**src/rtl/decode_sequencer.sv**
```systemverilog
// Registered instruction decoder: captures one instruction word, then walks the
// register-file port through read Rn / read Rm / write slots, one per cycle.
//
// state  | meaning
// IDLE   | waiting for an instruction
// RD_A   | read Rn (nsel=100)
// RD_B   | read Rm (nsel=001)
// WR     | write Rn (MOV imm) or Rd
// ILL    | unsupported encoding, one-cycle illegal pulse
module decode_sequencer #(
  parameter int DATA_W    = 16,
  parameter int BACK2BACK = 0
) (
  input  logic              clk,
  input  logic              rst_n,
  input  logic              in_valid,
  output logic              in_ready,
  input  logic [15:0]       instr,
  input  logic              stall,
  output logic [2:0]        nsel,
  output logic [2:0]        regnum,
  output logic              read_en,
  output logic              write_en,
  output logic              done,
  output logic              illegal,
  output logic [2:0]        opcode,
  output logic [1:0]        op,
  output logic [1:0]        aluop,
  output logic [1:0]        shift,
  output logic [DATA_W-1:0] sximm5,
  output logic [DATA_W-1:0] sximm8
);

  typedef enum logic [2:0] {
    S_IDLE = 3'd0,
    S_RD_A = 3'd1,
    S_RD_B = 3'd2,
    S_WR   = 3'd3,
    S_ILL  = 3'd4
  } state_t;

  state_t      state, state_nxt;
  logic [15:0] ir;
  logic        is_cmp, is_movi, final_slot, accept;
  logic        read_raw, write_raw;

  // Entry slot chosen from opcode/op of the word being accepted.
  function automatic state_t first_slot(input logic [4:0] code);
    case (code)
      5'b110_10:                       first_slot = S_WR;
      5'b110_00, 5'b101_11:            first_slot = S_RD_B;
      5'b101_00, 5'b101_10, 5'b101_01: first_slot = S_RD_A;
      default:                         first_slot = S_ILL;
    endcase
  endfunction

  assign is_cmp     = (ir[15:11] == 5'b101_01);
  assign is_movi    = (ir[15:11] == 5'b110_10);
  assign final_slot = (state == S_WR) || ((state == S_RD_B) && is_cmp);
  assign in_ready   = (state == S_IDLE) || ((BACK2BACK != 0) && final_slot && !stall);
  assign accept     = in_valid && in_ready;

  always_ff @(posedge clk) begin
    if (!rst_n) begin
      state <= S_IDLE;
      ir    <= '0;
    end else begin
      state <= state_nxt;
      if (accept) ir <= instr;
    end
  end

  always_comb begin
    state_nxt = state;
    nsel      = 3'b000;
    regnum    = 3'd0;
    read_raw  = 1'b0;
    write_raw = 1'b0;
    case (state)
      S_RD_A: begin
        nsel     = 3'b100;
        regnum   = ir[10:8];
        read_raw = 1'b1;
        if (!stall) state_nxt = S_RD_B;
      end
      S_RD_B: begin
        nsel     = 3'b001;
        regnum   = ir[2:0];
        read_raw = 1'b1;
        if (!stall) state_nxt = is_cmp ? S_IDLE : S_WR;
      end
      S_WR: begin
        nsel      = is_movi ? 3'b100 : 3'b010;
        regnum    = is_movi ? ir[10:8] : ir[7:5];
        write_raw = 1'b1;
        if (!stall) state_nxt = S_IDLE;
      end
      S_ILL: begin
        if (!stall) state_nxt = S_IDLE;
      end
      default: state_nxt = state;
    endcase
    // A back-to-back accept overrides the return to IDLE.
    if (accept) state_nxt = first_slot(instr[15:11]);
  end

  // Enables and done are masked during reset so nothing reaches the register file.
  assign read_en  = read_raw && rst_n;
  assign write_en = write_raw && rst_n;
  assign done     = final_slot && !stall && rst_n;
  assign illegal  = (state == S_ILL);

  assign opcode = ir[15:13];
  assign op     = ir[12:11];
  assign aluop  = ir[12:11];
  assign shift  = ir[4:3];
  assign sximm5 = {{(DATA_W-5){ir[4]}}, ir[4:0]};
  assign sximm8 = {{(DATA_W-8){ir[7]}}, ir[7:0]};

endmodule

```
**config.mk**
```make
export PLATFORM = asap7
export DESIGN_NAME = decode_sequencer
export DESIGN_NICKNAME = d
export VERILOG_FILES = /design/src/rtl/decode_sequencer.sv
export SDC_FILE = /design/constraint.sdc
export NUM_CORES = 1
export LEC_CHECK = 0
export BUFFER_PORTS_ARGS = -buffer_cell BUFx2_ASAP7_75t_R
export CAP_MARGIN = 40
export CORE_ASPECT_RATIO = 0.8
export CORE_MARGIN = 1
export CORE_UTILIZATION = 45
export CORNER = BC
export DETAILED_ROUTE_END_ITERATION = 8
export PLACE_DENSITY_LB_ADDON = 0.08
export SYNTH_ARGS = -nofsm -noshare
export SYNTH_HDL_FRONTEND = slang
export SYNTH_SLANG_ARGS = --single-unit
```
**constraint.sdc**
```tcl
# times in ps, capacitances in fF
create_clock -name clk -period 260 [get_ports clk]
set_input_delay 52 -clock clk [delete_from_list [all_inputs] [get_ports clk]]
set_output_delay 52 -clock clk [all_outputs]
set_load 2 [all_outputs]
```
==> metrics.txt <==
skew final=2.53 ps; Final Max Slew Viols=0; fin crit share=96.5%; Most used DFF post-synth=DFFHQNx1; maximum number of pins on one net before global-route repair=25; Starting Density=48.0%; 1st-iter DRT viols=31; GRT Util Overall=7.10%; min-delay worst type=in2reg; Hold Buf Count CTS=0; Setup CP Type=reg2out; post-synth cell types=27; syn_area_per_cell=0.110 um^2; Root Driver=BUFx2; CTS tree=built; P&R area growth vs syn=14.5%; hold_ws=36.0 ps; Finished Core Util=55.0%; unrepaired setup endpoints after global routing=false; Core ar.=38.5 um^2; FFs w/ async S/R, synth=0%; I/O pin cnt=72; uppermost layer routed=M5; Worst Setup End Kind=primary output; Die H=7.73 um; worst slew pin tran=84.1 ps; number of buffers created by CTS=3; Detailed Route WL=397 um; FF+latch count, synth=19; Worst-Skew Late Latency=34 ps; Vias=1428; Max Clk Rate=3980 MHz; Netlist Area Pre-Place=18.5 um^2; worst path arrival time=199 ps; warnings from Yosys=1; max-cap viol count=0; GR Overflow Total=0; pwr dens=15800 nW/um^2; Nets=214; Post-Syn Nets=188; clock-pin slew on the worst setup and hold paths=23 ps; antenna fix cells=0; Req. time, crit path=208 ps; first-pass GRT wire length=640 um; vias per inst=6.13; Tmin final=251 ps; Die Area=70.8 um^2; final number of setup-violating endpoints=0; M2 wire length=149 um; DR WL M3=166 um; setup bufs post-CTS=0; DRC Markers=0; # port buffers=71; M4 wire len=47 um; Leakage=13.6 nW; Placer Congestion=0.509; chip width=9.16 um; worst vdd ir=3320 uV; ANT nets after route=0; post_cts resized=0; row count=20; drt first pass iters=2; setup TNS=0 ps; number of global-route vias before repair=1430; H-Tree Depth=1; Crit Path Max Fanout=8; fraction of layout cells with a size suffix above 1=62.2%; Post-Synthesis Cells=168; Avg WL per Cell=1.70 um; Critical Path Source Type=flop; register area share after synthesis=30.0%; Worst slew margin=73.7%; clock net sink count=19; Fin. Hold Viols=0; CTS Buffer Depth=2; status=complete, no violations; hpwl dp=322 um
-- per-layer routing --
metal,vias up,GRT usage [%]
M7,-,0
M6,0,0
M5,0,3.00
M4,42,3.85
M3,107,13.4
M2,711,14.7
M1,568,-
-- state kept, by name, indices dropped and copies added (netlist names) --
name / cells
ir: 16
state: 3
-- cells by family after synthesis --
kind of cell / count (synthesis) / synth area share, %
flops: 19 / 30.0
buf+inv: 74 / 27.5
xor+xnor: 1 / 0.868
compound gates: 30 / 18.6
simple gates: 44 / 23.0
-- path summary, 6_finish.rpt --
path,start,end,slack [ps],cells past startpoint
setup / recovery,ir[13],regnum[2],9,5
hold / removal,instr[3],ir[3],36,2
setup reg to reg,state[0],state[0],76,4
hold reg to reg,ir[13],ir[13],57,2
-- critical path, stage by stage, from the launching register on --
cell and delay (ps):
DFFHQNx1 44, INVx2 8, OR5x1 53, AO21x1 22, AO32x1 21, BUFx2 16
-- metrics by stage --
stage,std cells,setup slack [ps],area (um^2),total power [mW]
2_1_floorplan,168,72.5,18.5,0.271
3_3_place_gp,229,50.4,20.9,0.285
3_5_place_dp,229,48.5,20.9,0.286
4_1_cts,233,8.70,21.2,0.337
5_1_grt,233,3.48,21.2,0.346
6_report,233,8.98,21.2,0.334
-- placed cells by master (no fill, tap or decap) --
master	synthesis	routed
AND2x2	3	3
AND3x1	7	7
AND3x2	1	1
AND4x1	2	2
AND4x2	1	1
AND5x1	1	1
AO21x1	3	3
AO221x1	1	1
AO32x1	3	3
BUFx2	45	75
BUFx3	2	1
DFFHQNx1	19	19
INVx1	21	21
INVx2	2	2
NAND2x1	6	6
NAND3x1	3	3
OA211x2	19	19
OA21x2	2	2
OAI21x1	1	1
OAI22x1	1	1
OR2x2	14	14
OR3x1	2	2
OR3x2	1	1
OR4x1	1	1
OR5x1	2	2
XOR2x2	1	1
-- area by class of cell --
class	count	area (um^2)
repair buffers	72	5.26
multi-input cells	75	7.86
fillers	237	17.3
flip-flops and latches	19	5.54
clock buffers	4	0.292
well taps	40	1.17
inverters	23	1.04
-- synth_stat cells (2+ instances only) --
cell type	number	share of area, %
AO21x1	3	1.4
BUFx6f	4	3.2
NAND2x1	6	2.8
DFFHQNx1	19	30
AND2x2	3	1.4
INVx2	2	0.63
BUFx2	45	18
OR2x2	14	6.6
INVx1	21	5.0
BUFx3	2	0.95
OA21x2	2	1.1
AND4x1	2	1.1
NAND3x1	3	2.6
OA211x2	19	12
AO32x1	3	1.9
AND3x1	7	3.3
OR3x1	2	0.95
OR5x1	2	1.3
-- where the power goes --
group,switching (mW),total [mW],internal (mW)
registers,0.00910,0.138,0.129
clock network,0.0336,0.0542,0.0206
logic,0.0690,0.142,0.0728
total,0.112,0.334,0.223
No activity file was read; power rests on OpenSTA's default activity.
